**src/rtl/fft8_stream.sv**
```systemverilog
// Streaming 8-point radix-2 DIF FFT: one {re,im} sample in and one natural-order bin out per clock, out = DFT/8.
// Define FFT_ROUND_EN to round half-up at every >>>1 and >>>10 instead of truncating.
module fft8_stream #(
  parameter int DW = 12,
  parameter int CW = 12
) (
  input  logic            clk,
  input  logic            reset,
  input  logic [2*DW-1:0] in,
  output logic [2*DW-1:0] out
);

  localparam int FRAC = 10;
  localparam logic signed [CW-1:0] C707 = CW'(32'sd724);
  localparam logic signed [CW-1:0] N707 = CW'(-32'sd724);

  logic [2:0]           cnt_q, cnt_d;
  logic                 cb_q, cb_d;
  logic [2*DW-1:0]      coll_q [0:1][0:7];
  logic [2*DW-1:0]      coll_d [0:1][0:7];
  logic signed [DW-1:0] xre [0:7];
  logic signed [DW-1:0] xim [0:7];
  logic signed [DW-1:0] s1r_q [0:7];
  logic signed [DW-1:0] s1i_q [0:7];
  logic signed [DW-1:0] s1r_d [0:7];
  logic signed [DW-1:0] s1i_d [0:7];
  logic signed [DW-1:0] s2r_q [0:7];
  logic signed [DW-1:0] s2i_q [0:7];
  logic signed [DW-1:0] s2r_d [0:7];
  logic signed [DW-1:0] s2i_d [0:7];
  logic                 v1_q, v1_d, v2_q, v2_d;
  logic [2*DW-1:0]      obuf_q [0:1][0:7];
  logic [2*DW-1:0]      obuf_d [0:1][0:7];
  logic                 wb_q, wb_d, rb_q, rb_d, ract_q, ract_d;
  logic [2:0]           ridx_q, ridx_d;
  logic [2*DW-1:0]      out_q, out_d;

  // (a +/- b) >>> 1 evaluated at DW+1 bits so the sum itself never overflows
  function automatic logic signed [DW-1:0] hadd(input logic signed [DW-1:0] a,
                                                 input logic signed [DW-1:0] b,
                                                 input logic sub);
    logic signed [DW:0] ea, eb, s;
    ea = {a[DW-1], a};
    eb = {b[DW-1], b};
    if (sub) begin
      s = ea - eb;
    end else begin
      s = ea + eb;
    end
`ifdef FFT_ROUND_EN
    s = s + {{DW{1'b0}}, 1'b1};
`endif
    return s[DW:1];
  endfunction

  function automatic logic [2*DW-1:0] cmul(input logic signed [DW-1:0] br,
                                           input logic signed [DW-1:0] bi,
                                           input logic signed [CW-1:0] wr,
                                           input logic signed [CW-1:0] wi);
    logic signed [DW+CW:0] ebr, ebi, ewr, ewi, pr, pi, rnd;
    ebr = {{(CW+1){br[DW-1]}}, br};
    ebi = {{(CW+1){bi[DW-1]}}, bi};
    ewr = {{(DW+1){wr[CW-1]}}, wr};
    ewi = {{(DW+1){wi[CW-1]}}, wi};
    rnd = '0;
`ifdef FFT_ROUND_EN
    rnd[FRAC-1] = 1'b1;
`endif
    pr = ebr * ewr - ebi * ewi + rnd;
    pi = ebr * ewi + ebi * ewr + rnd;
    return {pr[FRAC+DW-1:FRAC], pi[FRAC+DW-1:FRAC]};
  endfunction

  // W8^k rotation; k = 0 and k = 2 are exact and bypass the multiplier
  function automatic logic [2*DW-1:0] rot(input logic signed [DW-1:0] br,
                                          input logic signed [DW-1:0] bi,
                                          input logic [1:0] k);
    logic signed [DW-1:0] nr;
    logic [2*DW-1:0]      res;
    nr = -br;
    case (k)
      2'd0:    res = {br, bi};
      2'd1:    res = cmul(br, bi, C707, N707);
      2'd2:    res = {bi, nr};
      2'd3:    res = cmul(br, bi, N707, N707);
      default: res = {br, bi};
    endcase
    return res;
  endfunction

  function automatic logic [2:0] brev(input logic [2:0] p);
    return {p[0], p[1], p[2]};
  endfunction

  // Sample counter and ping-pong input collector
  always_comb begin
    coll_d = coll_q;
    coll_d[cb_q][cnt_q] = in;
    cnt_d = cnt_q + 3'd1;
    if (cnt_q == 3'd7) begin
      cb_d = ~cb_q;
    end else begin
      cb_d = cb_q;
    end
  end

  // Stage-1 operands: x7 is taken straight from the input as it arrives
  always_comb begin
    for (int n = 0; n < 8; n++) begin
      if (n == 7) begin
        xre[n] = in[2*DW-1:DW];
        xim[n] = in[DW-1:0];
      end else begin
        xre[n] = coll_q[cb_q][n][2*DW-1:DW];
        xim[n] = coll_q[cb_q][n][DW-1:0];
      end
    end
  end

  // Stage 1: pairs (n, n+4), twiddle W8^n
  always_comb begin : stage1
    logic signed [DW-1:0] dr, di;
    logic [2*DW-1:0]      t;
    dr = '0;
    di = '0;
    t  = '0;
    s1r_d = s1r_q;
    s1i_d = s1i_q;
    v1_d  = (cnt_q == 3'd7);
    if (cnt_q == 3'd7) begin
      for (int n = 0; n < 4; n++) begin
        s1r_d[n] = hadd(xre[n], xre[n+4], 1'b0);
        s1i_d[n] = hadd(xim[n], xim[n+4], 1'b0);
        dr = hadd(xre[n], xre[n+4], 1'b1);
        di = hadd(xim[n], xim[n+4], 1'b1);
        t  = rot(dr, di, 2'(n));
        s1r_d[n+4] = t[2*DW-1:DW];
        s1i_d[n+4] = t[DW-1:0];
      end
    end else begin
      s1r_d = s1r_q;
      s1i_d = s1i_q;
    end
  end

  // Stage 2: pairs (i, i+2) inside each half, twiddle W8^(2j)
  always_comb begin : stage2
    logic signed [DW-1:0] dr, di;
    logic [2*DW-1:0]      t;
    int                   i0;
    dr = '0;
    di = '0;
    t  = '0;
    i0 = 0;
    s2r_d = s2r_q;
    s2i_d = s2i_q;
    v2_d  = v1_q;
    if (v1_q) begin
      for (int h = 0; h < 2; h++) begin
        for (int j = 0; j < 2; j++) begin
          i0 = 4 * h + j;
          s2r_d[i0] = hadd(s1r_q[i0], s1r_q[i0+2], 1'b0);
          s2i_d[i0] = hadd(s1i_q[i0], s1i_q[i0+2], 1'b0);
          dr = hadd(s1r_q[i0], s1r_q[i0+2], 1'b1);
          di = hadd(s1i_q[i0], s1i_q[i0+2], 1'b1);
          t  = rot(dr, di, 2'(2 * j));
          s2r_d[i0+2] = t[2*DW-1:DW];
          s2i_d[i0+2] = t[DW-1:0];
        end
      end
    end else begin
      s2r_d = s2r_q;
      s2i_d = s2i_q;
    end
  end

  // Stage 3 writes bins straight into the output bank at bit-reversed addresses
  always_comb begin
    obuf_d = obuf_q;
    if (v2_q) begin
      for (int p = 0; p < 4; p++) begin
        obuf_d[wb_q][brev(3'(2 * p))] =
          {hadd(s2r_q[2*p], s2r_q[2*p+1], 1'b0), hadd(s2i_q[2*p], s2i_q[2*p+1], 1'b0)};
        obuf_d[wb_q][brev(3'(2 * p + 1))] =
          {hadd(s2r_q[2*p], s2r_q[2*p+1], 1'b1), hadd(s2i_q[2*p], s2i_q[2*p+1], 1'b1)};
      end
    end else begin
      obuf_d = obuf_q;
    end
  end

  // Natural-order readout; a freshly written bank takes over on the cycle after it is filled
  always_comb begin
    if (v2_q) begin
      rb_d   = wb_q;
      wb_d   = ~wb_q;
      ridx_d = 3'd0;
      ract_d = 1'b1;
    end else begin
      rb_d   = rb_q;
      wb_d   = wb_q;
      ract_d = ract_q;
      if (ract_q) begin
        ridx_d = ridx_q + 3'd1;
      end else begin
        ridx_d = ridx_q;
      end
    end
    if (ract_q) begin
      out_d = obuf_q[rb_q][ridx_q];
    end else begin
      out_d = out_q;
    end
  end

  // State registers, all cleared asynchronously
  always_ff @(posedge clk or posedge reset) begin
    if (reset) begin
      cnt_q  <= 3'd0;
      cb_q   <= 1'b0;
      coll_q <= '{default: '0};
      s1r_q  <= '{default: '0};
      s1i_q  <= '{default: '0};
      s2r_q  <= '{default: '0};
      s2i_q  <= '{default: '0};
      v1_q   <= 1'b0;
      v2_q   <= 1'b0;
      obuf_q <= '{default: '0};
      wb_q   <= 1'b0;
      rb_q   <= 1'b0;
      ridx_q <= 3'd0;
      ract_q <= 1'b0;
      out_q  <= '0;
    end else begin
      cnt_q  <= cnt_d;
      cb_q   <= cb_d;
      coll_q <= coll_d;
      s1r_q  <= s1r_d;
      s1i_q  <= s1i_d;
      s2r_q  <= s2r_d;
      s2i_q  <= s2i_d;
      v1_q   <= v1_d;
      v2_q   <= v2_d;
      obuf_q <= obuf_d;
      wb_q   <= wb_d;
      rb_q   <= rb_d;
      ridx_q <= ridx_d;
      ract_q <= ract_d;
      out_q  <= out_d;
    end
  end

  assign out = out_q;

endmodule

```
**config.mk**
```make
export PLATFORM = ihp-sg13g2
export DESIGN_NAME = fft8_stream
export DESIGN_NICKNAME = d
export VERILOG_FILES = /design/src/rtl/fft8_stream.sv
export SDC_FILE = /design/constraint.sdc
export NUM_CORES = 2
export LEC_CHECK = 0
export BUFFER_PORTS_ARGS = -buffer_cell sg13g2_buf_2
export CAP_MARGIN = 20
export CORE_MARGIN = 20
export CORE_UTILIZATION = 35
export CTS_CLUSTER_SIZE = 4
export DETAILED_ROUTE_END_ITERATION = 8
export GPL_TIMING_DRIVEN = 1
export PLACE_DENSITY_LB_ADDON = 0.1
export SETUP_SLACK_MARGIN = 0.05
export SLEW_MARGIN = 20
export SYNTH_ARGS = -nofsm -noshare
export SYNTH_HDL_FRONTEND = slang
export SYNTH_SLANG_ARGS = --single-unit
```
**constraint.sdc**
```tcl
create_clock -name clk -period 20.6 [get_ports clk]
set_input_delay 1.03 -clock clk [delete_from_list [all_inputs] [get_ports clk]]
set_output_delay 1.03 -clock clk [all_outputs]
set_load 0.005 [all_outputs]
```
**ihp-sg13g2_excerpts/config.mk**
```make
# From ihp-sg13g2/config.mk (excerpt)
# The design's config.mk overrides what is set with ?=.
export DONT_USE_CELLS += \
sg13g2_lgcp_1 \
sg13g2_sighold \
sg13g2_slgcp_1 \
sg13g2_dfrbp_2
export IO_PLACER_V ?= Metal2
export IO_PLACER_H ?= Metal3
export MIN_ROUTING_LAYER    ?= Metal2
export MAX_ROUTING_LAYER    ?= Metal5
```
**ihp-sg13g2_excerpts/tech.lef**
```lef
# From ihp-sg13g2/lef/sg13g2_tech.lef (excerpt)
LAYER Metal1
  TYPE ROUTING ;
  DIRECTION HORIZONTAL ;
  PITCH 0.42 ;
  WIDTH 0.16 ;
END Metal1
LAYER Metal2
  TYPE ROUTING ;
  DIRECTION VERTICAL ;
  PITCH 0.48 ;
  WIDTH 0.20 ;
END Metal2
LAYER Metal3
  TYPE ROUTING ;
  DIRECTION HORIZONTAL ;
  PITCH 0.42 ;
  WIDTH 0.20 ;
END Metal3
LAYER Metal4
  TYPE ROUTING ;
  DIRECTION VERTICAL ;
  PITCH 0.48 ;
  WIDTH 0.20 ;
END Metal4
LAYER Metal5
  TYPE ROUTING ;
  DIRECTION HORIZONTAL ;
  PITCH 0.42 ;
  WIDTH 0.20 ;
END Metal5
# From ihp-sg13g2/lef/sg13g2_stdcell.lef (excerpt)
SITE CoreSite
  CLASS CORE ;
  SIZE 0.48 BY 3.78 ;
END CoreSite
```
**ihp-sg13g2_excerpts/setRC.tcl**
```tcl
# From ihp-sg13g2/setRC.tcl (excerpt)
# Resistance in kohm and capacitance in pF, per um of wire. Final timing uses extracted values instead.
set_layer_rc -layer Metal2 -resistance 2.53519E-03 -capacitance 1.69121E-04
set_layer_rc -layer Metal3 -resistance 1.54329E-03 -capacitance 1.82832E-04
set_layer_rc -layer Metal4 -resistance 6.31424E-04 -capacitance 1.66454E-04
set_layer_rc -layer Metal5 -resistance 6.84051E-04 -capacitance 8.57431E-05
set_wire_rc -signal -resistance 2.07259E-03 -capacitance 1.73072E-04
set_wire_rc -clock -resistance 2.48603E-03 -capacitance 1.44812E-04
```
**ihp-sg13g2_excerpts/cells.lib**
```liberty
/* An excerpt, not the whole library; the values are those that the flow read. Cells: for some kinds
   of gate, the type with the most instances after synthesis. Some cells of the worst setup path
   after synthesis are included. Some of that path's arcs have their delay table, with only the
   index points near the path's slews and loads. Where several tables fit an arc's edges, the
   slowest sets its delay; tables that set no delay on this path are left out. The other tables are
   samples, cut to their first index points. Everything else is left out. */
/* ihp-sg13g2/lib/sg13g2_stdcell_typ_1p20V_25C.lib */
library (sg13g2_stdcell_typ_1p20V_25C) {
  delay_model : table_lookup;
  capacitive_load_unit (1,pf);
  leakage_power_unit : "1pW";
  time_unit : "1ns";
  voltage_unit : "1V";
  nom_temperature : 25;
  nom_voltage : 1.2;
  operating_conditions (sg13g2_stdcell_typ_1p20V_25C) {
    process : 1;
    temperature : 25;
    voltage : 1.2;
  }
  power_lut_template (POWER_7x7ds1) {
    variable_1 : input_transition_time;
    variable_2 : total_output_net_capacitance;
  }
  lu_table_template (TIMING_DELAY_7x7ds1) {
    variable_1 : input_net_transition;
    variable_2 : total_output_net_capacitance;
  }
  power_lut_template (passive_POWER_7x1ds1) {
    variable_1 : input_transition_time;
  }
  cell (sg13g2_a221oi_1) {
    area : 14.5152;
    pin (Y) {
      direction : "output";
      function : "!((A1*A2)+(B1*B2)+C1)";
      timing () {
        related_pin : "A2";
        timing_sense : negative_unate;
        timing_type : combinational;
        when : "(A1 * B1 * !B2 * !C1)";
        cell_rise (TIMING_DELAY_7x7ds1) {
          index_1 ("0.0186, 0.0966");
          index_2 ("0.001, 0.0234");
          values ( \
            "0.118621, 0.318279", \
            "0.148888, 0.349803" \
          );
        }
      }
    }
    pin (A1) {
      direction : "input";
      capacitance : 0.00296655;
    }
    pin (A2) {
      direction : "input";
      capacitance : 0.00300247;
    }
    pin (B1) {
      direction : "input";
      capacitance : 0.00292453;
    }
    pin (B2) {
      direction : "input";
      capacitance : 0.00302059;
    }
    pin (C1) {
      direction : "input";
      capacitance : 0.0028559;
    }
  }
  cell (sg13g2_buf_1) {
    area : 7.2576;
    cell_leakage_power : 110.317;
    pin (X) {
      direction : "output";
      function : "A";
    }
    pin (A) {
      direction : "input";
      capacitance : 0.00226339;
    }
  }
  cell (sg13g2_buf_2) {
    area : 9.072;
    pin (X) {
      direction : "output";
      function : "A";
      timing () {
        related_pin : "A";
        timing_sense : positive_unate;
        timing_type : combinational;
        cell_fall (TIMING_DELAY_7x7ds1) {
          index_1 ("0.0186, 0.0966, 0.174");
          index_2 ("0.001, 0.0468, 0.078");
          values ( \
            "0.0610477, 0.122568, 0.157706", \
            "0.0973287, 0.160149, 0.195372", \
            "0.121182, 0.185907, 0.221283" \
          );
        }
      }
    }
    pin (A) {
      direction : "input";
      capacitance : 0.00261926;
    }
  }
  cell (sg13g2_dfrbpq_1) {
    area : 48.9888;
    cell_leakage_power : 510.516;
    pin (Q) {
      direction : "output";
      function : "IQ";
    }
    pin (CLK) {
      direction : "input";
      capacitance : 0.00276968;
      internal_power () {
        rise_power (passive_POWER_7x1ds1) {
          index_1 ("0.0186, 0.0966");
          values ( \
            "0.0110468, 0.0106605" \
          );
        }
      }
    }
    pin (D) {
      direction : "input";
      capacitance : 0.00141962;
    }
    pin (RESET_B) {
      direction : "input";
      capacitance : 0.00508666;
    }
    ff (IQ,IQN) {
      clear : "RESET_B'";
      clocked_on : "CLK";
      next_state : "D";
    }
  }
  cell (sg13g2_nand2_1) {
    area : 7.2576;
    cell_leakage_power : 81.2456;
    pin (Y) {
      direction : "output";
      function : "!(A*B)";
      timing () {
        related_pin : "A";
        timing_sense : negative_unate;
        timing_type : combinational;
        cell_fall (TIMING_DELAY_7x7ds1) {
          index_1 ("0.0186, 0.0966, 0.174");
          index_2 ("0.001, 0.0234");
          values ( \
            "0.0301493, 0.124142", \
            "0.0529312, 0.165599", \
            "0.0657727, 0.201198" \
          );
        }
      }
    }
    pin (A) {
      direction : "input";
      capacitance : 0.00288593;
    }
    pin (B) {
      direction : "input";
      capacitance : 0.00297812;
    }
  }
  cell (sg13g2_nor2b_1) {
    area : 9.072;
    pin (Y) {
      direction : "output";
      function : "!(A+!B_N)";
      timing () {
        related_pin : "B_N";
        timing_sense : positive_unate;
        timing_type : combinational;
        cell_fall (TIMING_DELAY_7x7ds1) {
          index_1 ("0.0186, 0.0966, 0.174");
          index_2 ("0.001, 0.0234");
          values ( \
            "0.0589287, 0.112919", \
            "0.0923238, 0.147495", \
            "0.113054, 0.169206" \
          );
        }
      }
    }
    pin (A) {
      direction : "input";
      capacitance : 0.00292348;
    }
    pin (B_N) {
      direction : "input";
      capacitance : 0.00226593;
    }
  }
  cell (sg13g2_o21ai_1) {
    area : 9.072;
    cell_leakage_power : 126.64;
    pin (Y) {
      direction : "output";
      function : "!((A1+A2)*B1)";
      timing () {
        related_pin : "B1";
        timing_sense : negative_unate;
        timing_type : combinational;
        when : "(!A1 * A2)";
        cell_fall (TIMING_DELAY_7x7ds1) {
          index_1 ("0.0186, 0.0966, 0.174");
          index_2 ("0.001, 0.0234");
          values ( \
            "0.0305325, 0.125421", \
            "0.0513187, 0.164905", \
            "0.0623565, 0.198658" \
          );
        }
      }
    }
    pin (A1) {
      direction : "input";
      capacitance : 0.00337155;
    }
    pin (A2) {
      direction : "input";
      capacitance : 0.0033406;
    }
    pin (B1) {
      direction : "input";
      capacitance : 0.00320963;
    }
  }
  cell (sg13g2_xnor2_1) {
    area : 14.5152;
    cell_leakage_power : 194.767;
    pin (Y) {
      direction : "output";
      function : "!(A^B)";
      timing () {
        related_pin : "A";
        timing_sense : positive_unate;
        timing_type : combinational;
        when : "B";
        cell_fall (TIMING_DELAY_7x7ds1) {
          index_1 ("0.0186, 0.0966");
          index_2 ("0.001, 0.0234");
          values ( \
            "0.071193, 0.16795", \
            "0.106734, 0.203694" \
          );
        }
      }
      internal_power () {
        related_pin : "B";
        rise_power (POWER_7x7ds1) {
          index_1 ("0.0186, 0.0966, 0.174");
          index_2 ("0.001, 0.0234");
          values ( \
            "0.00795466, 0.0079216", \
            "0.00761747, 0.00777512", \
            "0.00762305, 0.00778906" \
          );
        }
      }
    }
    pin (A) {
      direction : "input";
      capacitance : 0.00562179;
    }
    pin (B) {
      direction : "input";
      capacitance : 0.00508831;
    }
  }
}
```
* Yosys cells after proc, flatten, opt, wreduce, memory -nomap -nowiden
Cells that the tools add are included.
Cells by class: mux-type cells 40, reduce and logical (&&, ||, !) cells 4, bitwise gates (word level) 7, $mul 6, equality and inequality tests 1, $lt $le $gt $ge 8, add/subtract/negate cells 57
Operators with widths (number):
- $bwmux 384 | 9
- $demux 192 s1 | 9
- $mux 192 | 8
- $add 12x12->13 | 24
- $sub 12x12->13 | 24
- $mux 168 | 1
- $mux 144 | 1
- $mul 12x9->20 const B | 6
- $mux 120 | 1
- $mux 24 | 4
- $mux 96 | 1
- $bmux 24 s3 | 1
- $demux 24 s3 | 1
- $mux 72 | 1
- $mux 48 | 1
- $add 22x22->22 | 2
- $sub 22x22->22 | 2
- $neg 12->12 | 3
- $ge 4x4->1 const B | 2
- $not 3->4 | 2
- $add 3x1->3 const B | 2
- $ge 2x2->1 const B | 3
- $mux 3 | 2
- $not 1->2 | 3
- 6 further kinds | 10
Storage, ports and cells: bits of input ports 26, bits in registers 1188, logic and storage cells 196, output and inout bits 24

* Longest topological paths before layout
depth after elaboration 13, gate-level depth with buffers 44, depth with buffers taken out 27

* Least setup slack after synthesis
OpenSTA, ideal clock, no wires.
path type input-to-reg, start point input port in[0], end point register s1i_q[11] (netlist bit), data required time 20.474 ns, buffers on the path 12, path slack 15.486 ns, cell stages on the path 39, data arrival time 4.987 ns, library setup time 0.126 ns, path through buf_8 nor2b_1 a221oi_1 buf_2 a21o_1 buf_2 buf_4 a221oi_1 buf_2 nor3_1 nor3_2 xnor2_1 or4_1 a221oi_1 o21ai_1 buf_1 nand4_1 nand3_1 [3 not listed] a21o_1 buf_2 a21o_1 buf_1 nand2b_1 xnor2_1 buf_2 nand2_1 and3_1 a221oi_1 o21ai_1 buf_1 a21oi_1 a21o_1 o21ai_1 a21oi_1 xnor2_1 o21ai_1
On the way: word-level cells in the longest chain between the ends 3
RTL lines:
- from (decl) | RTL line 9 | input logic [2*DW-1:0] in,
- $sub 12x12->13 | RTL line 46 | s = ea - eb;
- $mul 12x9->20 | RTL line 70 | pi = ebr * ewi + ebi * ewr + rnd;
- $add 22x22->22 | RTL line 70
- to (signal assigned) | RTL line 239 | s1i_q <= s1i_d;
- to (decl) | RTL line 24 | logic signed [DW-1:0] s1i_q [0:7];
Every way passes these cells. A chain may end at the register's enable or synchronous reset.

* Worst setup path in the final report
start point register cb_q, end point register s1i_q[35] (netlist bit)
On the way: word-level cells in the longest chain between the ends 7, elaborated cells on any way between the ends 9, classes of those cells 3 x add/sub; 2 x mul; 3 x mux; 1 x bitwise
RTL lines:
- from (decl) | RTL line 18 | logic cb_q, cb_d;
- from (signal assigned) | RTL line 220 | cb_q <= 1'b0;
- from (signal assigned) | RTL line 236 | cb_q <= cb_d;
- $not 1->2 (implied by the code) (*) | RTL line 114, 115
- $mux 192 (*) (3 in series)
- $sub 12x12->13 | RTL line 46
- $mul 12x9->20 | RTL line 70
- $add 22x22->22 (*) | RTL line 70
Mark *: on every way between the ends. The rest lies on a longest branch, timed or not. The select of a mux whose other input is x is not followed.

* Use of the excerpt's cells after synthesis
Instances and area:
- o21ai_1 | number 1510, area of all instances 13698.7 um^2
- nand2_1 | number 1451, area of all instances 10530.8 um^2
- buf_1 | number 1419, area of all instances 10298.5 um^2
- dfrbpq_1 | number 1140, area of all instances 55847.2 um^2
- xnor2_1 | number 1042, area of all instances 15124.8 um^2
- buf_2 | number 283, area of all instances 2567.4 um^2
- a221oi_1 | number 182, area of all instances 2641.8 um^2
- nor2b_1 | number 148, area of all instances 1342.7 um^2
- other types (29) | number 4571, area of all instances 51527.5 um^2
- total | number 11746, area of all instances 163579.4 um^2

* Worst setup path after synthesis, arc by arc
OpenSTA, ideal clock, no wires.
Launch: path type input-to-reg, arrival at the input port 1.0300 ns
Arc by arc:
- buf_8 | arc A->X, edges fall->fall, slew at the input 0.0000 ns, fanout 10, load 0.0299 pF, arc delay 0.0643 ns, arrival at the output 1.0943 ns
- nor2b_1 | arc B_N->Y, edges fall->fall, slew at the input 0.0261 ns, fanout 2, load 0.0060 pF, arc delay 0.0742 ns, arrival at the output 1.1686 ns
- a221oi_1 | arc A2->Y, edges fall->rise, slew at the input 0.0328 ns, fanout 1, load 0.0027 pF, arc delay 0.1390 ns, arrival at the output 1.3075 ns
- buf_2 | arc A->X, edges rise->rise, slew at the input 0.1037 ns, fanout 3, load 0.0086 pF, arc delay 0.1076 ns, arrival at the output 1.4151 ns
- a21o_1 | arc B1->X, edges rise->rise, slew at the input 0.0332 ns, fanout 1, load 0.0027 pF, arc delay 0.0642 ns, arrival at the output 1.4793 ns
- buf_2 | arc A->X, edges rise->rise, slew at the input 0.0280 ns, fanout 3, load 0.0099 pF, arc delay 0.0743 ns, arrival at the output 1.5536 ns
- buf_4 | arc A->X, edges rise->rise, slew at the input 0.0326 ns, fanout 10, load 0.0320 pF, arc delay 0.1038 ns, arrival at the output 1.6573 ns
- a221oi_1 | arc A1->Y, edges rise->fall, slew at the input 0.0490 ns, fanout 1, load 0.0026 pF, arc delay 0.0726 ns, arrival at the output 1.7299 ns
- buf_2 | arc A->X, edges fall->fall, slew at the input 0.0674 ns, fanout 5, load 0.0149 pF, arc delay 0.1027 ns, arrival at the output 1.8326 ns
- nor3_1 | arc A->Y, edges fall->rise, slew at the input 0.0372 ns, fanout 4, load 0.0173 pF, arc delay 0.2278 ns, arrival at the output 2.0604 ns
- nor3_2 | arc A->Y, edges rise->fall, slew at the input 0.2531 ns, fanout 4, load 0.0143 pF, arc delay 0.1178 ns, arrival at the output 2.1782 ns
- xnor2_1 | arc A->Y, edges fall->fall, slew at the input 0.0799 ns, fanout 4, load 0.0148 pF, arc delay 0.1589 ns, arrival at the output 2.3370 ns
- [15 not listed]
- buf_2 | arc A->X, edges rise->rise, slew at the input 0.0628 ns, fanout 5, load 0.0180 pF, arc delay 0.1036 ns, arrival at the output 4.0170 ns
- nand2_1 | arc A->Y, edges rise->fall, slew at the input 0.0495 ns, fanout 2, load 0.0054 pF, arc delay 0.0592 ns, arrival at the output 4.0762 ns
- and3_1 | arc C->X, edges fall->fall, slew at the input 0.0582 ns, fanout 1, load 0.0029 pF, arc delay 0.0937 ns, arrival at the output 4.1699 ns
- a221oi_1 | arc B1->Y, edges fall->rise, slew at the input 0.0231 ns, fanout 2, load 0.0093 pF, arc delay 0.1712 ns, arrival at the output 4.3411 ns
- o21ai_1 | arc A1->Y, edges rise->fall, slew at the input 0.1850 ns, fanout 1, load 0.0022 pF, arc delay 0.0979 ns, arrival at the output 4.4391 ns
- buf_1 | arc A->X, edges fall->fall, slew at the input 0.0529 ns, fanout 3, load 0.0114 pF, arc delay 0.0930 ns, arrival at the output 4.5321 ns
- a21oi_1 | arc A1->Y, edges fall->rise, slew at the input 0.0454 ns, fanout 1, load 0.0027 pF, arc delay 0.0659 ns, arrival at the output 4.5980 ns
- a21o_1 | arc B1->X, edges rise->rise, slew at the input 0.0540 ns, fanout 1, load 0.0033 pF, arc delay 0.0752 ns, arrival at the output 4.6732 ns
- o21ai_1 | arc B1->Y, edges rise->fall, slew at the input 0.0320 ns, fanout 2, load 0.0086 pF, arc delay 0.0675 ns, arrival at the output 4.7408 ns
- a21oi_1 | arc A1->Y, edges fall->rise, slew at the input 0.0795 ns, fanout 1, load 0.0051 pF, arc delay 0.0922 ns, arrival at the output 4.8329 ns
- xnor2_1 | arc B->Y, edges rise->rise, slew at the input 0.0723 ns, fanout 1, load 0.0035 pF, arc delay 0.0979 ns, arrival at the output 4.9309 ns
- o21ai_1 | arc A2->Y, edges rise->fall, slew at the input 0.0697 ns, fanout 1, load 0.0014 pF, arc delay 0.0565 ns, arrival at the output 4.9874 ns
At the end point: data arrival time 4.9874 ns, data required time 20.4736 ns, path slack 15.4862 ns

==> run metrics <==
Setup Skew roughly 0.03 ns; post-synthesis cell area about 0.16 mm^2; core box area 0.465 mm^2; final setup fails 0; TAP cells 0; Die Wd 724 um; setup TNS 0 ns; WL Metal2 206 mm; Congestion Overflow GR 0; Vias/cell 6.88; Placed Area 0.156 mm^2; Worst-path clk slew 0.02 ns; Hold Slack 0.277 ns; dpl hpwl 343 mm; # resized after CTS 0; final wirelength approximately 420 mm; Post-synth top cells 1510 x o21ai_1, 1451 x nand2_1, 1419 x buf_1, 1140 x dfrbpq_1, 1042 x xnor2_1; Row Count 180; final instance area 0.174 mm^2; WL/cell between 30 and 40 um; top post-synthesis cells by area dfrbpq_1 34%, xnor2_1 9.2%, o21ai_1 8.4%; initial drt markers 4075; wire length on Metal3 198 mm; Fill cells about 30000; Top Ports 50; CTS Buf Count 366; max-fanout violation count 2; Post-CTS Setup Inserts 0; Synth Instances approximately 12000; failing checks max-fanout violations; Vias ~78000; Unique masters post-synth 37; syn nets 11772; Syn Area/Cell ~14 um^2; RSZ-0062 raised after global routing no; yosys warns 1; Die Ht roughly 720 um; period utilisation layout 31.2%; fin nets 11275; achievable frequency 0.155 GHz; largest net degree at the start of global routing 17; CTS hold repair buffers 0; area growth from synthesis to layout 6.42%; Metal4 Wirelength 11.3 mm; Data required, critical path 20.93 ns; hold crit path type reg -> reg; number of port buffers 49; die area 0.524 mm^2; cell taking the most area after synthesis dfrbpq_1; Worst slew margin 62.9%; CTS tree built; max-cap violation count 0; worst setup path class reg -> reg; CTS HTree Levels 6; CP Max Fanout 8; top-count cell post-synth o21ai_1; Worst Max-Slew Pin Slew 0.931 ns; initial core utilization a little over a third; CTS root buffer buf_16; top_reg_cell synth dfrbpq_1; CP endpoint kind flop; top cell type's share of synthesized area 34.1%; clock sinks 1140; Seq/Total Area, Yosys 34.1%; CP arrival 6.76 ns; global-route wire length before repair 599 mm; GPL Wtd Cong 0.478; vias in the first global route 76719; first-pass iteration count of the detailed router 7; min cycle time layout 6.43 ns; worst-skew pair later-pin latency 0.46 ns; final hold vios 0; number of remaining DRC errors 0; status finished with violations; Worst Setup Start Kind flop; share of cells above drive strength 1 4.20%; initial antenna violation count 2; Final Util 37.5%; clock tree buffer depth 4; slowest CP cell a221oi_1; #FFs+latches synth roughly 1100; critical path's largest stage delay 0.59 ns; remaining antenna violation count 0; GRT Util Overall 9.86%; Slew Limit Fails 0; cell mode on critical path o21ai_1
==> layout make-up <==
cell class	count	area [um^2]	share of cell area, %
diodes	3	16.3	0.00938
clock buffers	401	18200	10.4
inverters	270	1480	0.848
multi-input cells	8539	91700	52.7
flip-flops and latches	1140	55800	32.1
repair buffers	932	6850	3.94
==> per-layer routing <==
metal / part of all wire [%] / vias up / GRT usage, %
Metal5: 0.082 / - / 0.0109
Metal4: 2.7 / 25 / 0.113
Metal3: 48 / 1641 / 17.2
Metal2: 50 / 36827 / 22.5
Metal1: - / 39163 / -
==> logic make-up after synthesis <==
logic type / share of synthesized area, %
simple gates: 18.5
compound gates: 17.6
mux: 8.18
buf+inv: 9.80
xor+xnor: 11.7
flops: 34.1
==> cells in the final DEF, fill, tap and decap left out, drive strengths merged, types with 135 or more instances in the layout <==
cell type,n
o21ai,1510
nand2,1451
buf,1333
dfrbpq,1140
xnor2,1042
nor2,882
a21oi,837
mux2,488
xor2,282
inv,270
a21o,263
nor3,225
nand3,217
nand2b,186
a221oi,182
nor2b,148
and2,143
a22oi,135
==> worst paths after layout <==
kind,start,to,slack [ns],cells after the start
setup / recovery,cb_q,s1i_q[35],14.17,31
hold / removal,obuf_q[90],obuf_q[90],0.28,2
setup reg to reg,cb_q,s1i_q[35],14.17,31
hold reg to reg,obuf_q[90],obuf_q[90],0.28,2
max in group asynchronous,reset,coll_q[378],16.42,14
min in group asynchronous,reset,out[0],0.81,2
==> through the flow <==
step,instances,worst slack (ns)
after floorplan,11746,0.284
after global placement,10881,14.14
after detailed placement,10881,13.98
after CTS,11282,14.20
after global routing,11282,13.56
final,11285,14.17
==> state kept, by name, summed over array words and instances (netlist names), 24 cells and up <==
register	count
s2i_q	96
s1r_q	96
obuf_q	384
out	24
s2r_q	96
coll_q	336
s1i_q	96
==> worst max-delay path: cells and delay by family, from the launching register on <==
family                 cells  cell delay (ns)
AO/OA/AOI/OAI             14             2.78
AND/OR/NAND/NOR            8             1.19
buffers and inverters      5             1.04
XOR/XNOR                   3             0.80
flip-flops                 1             0.27
multiplexers               1             0.23
Power is left out: the tool's default activity adds up to more than one toggle a clock period on the data nets, which glitch-free logic cannot reach.
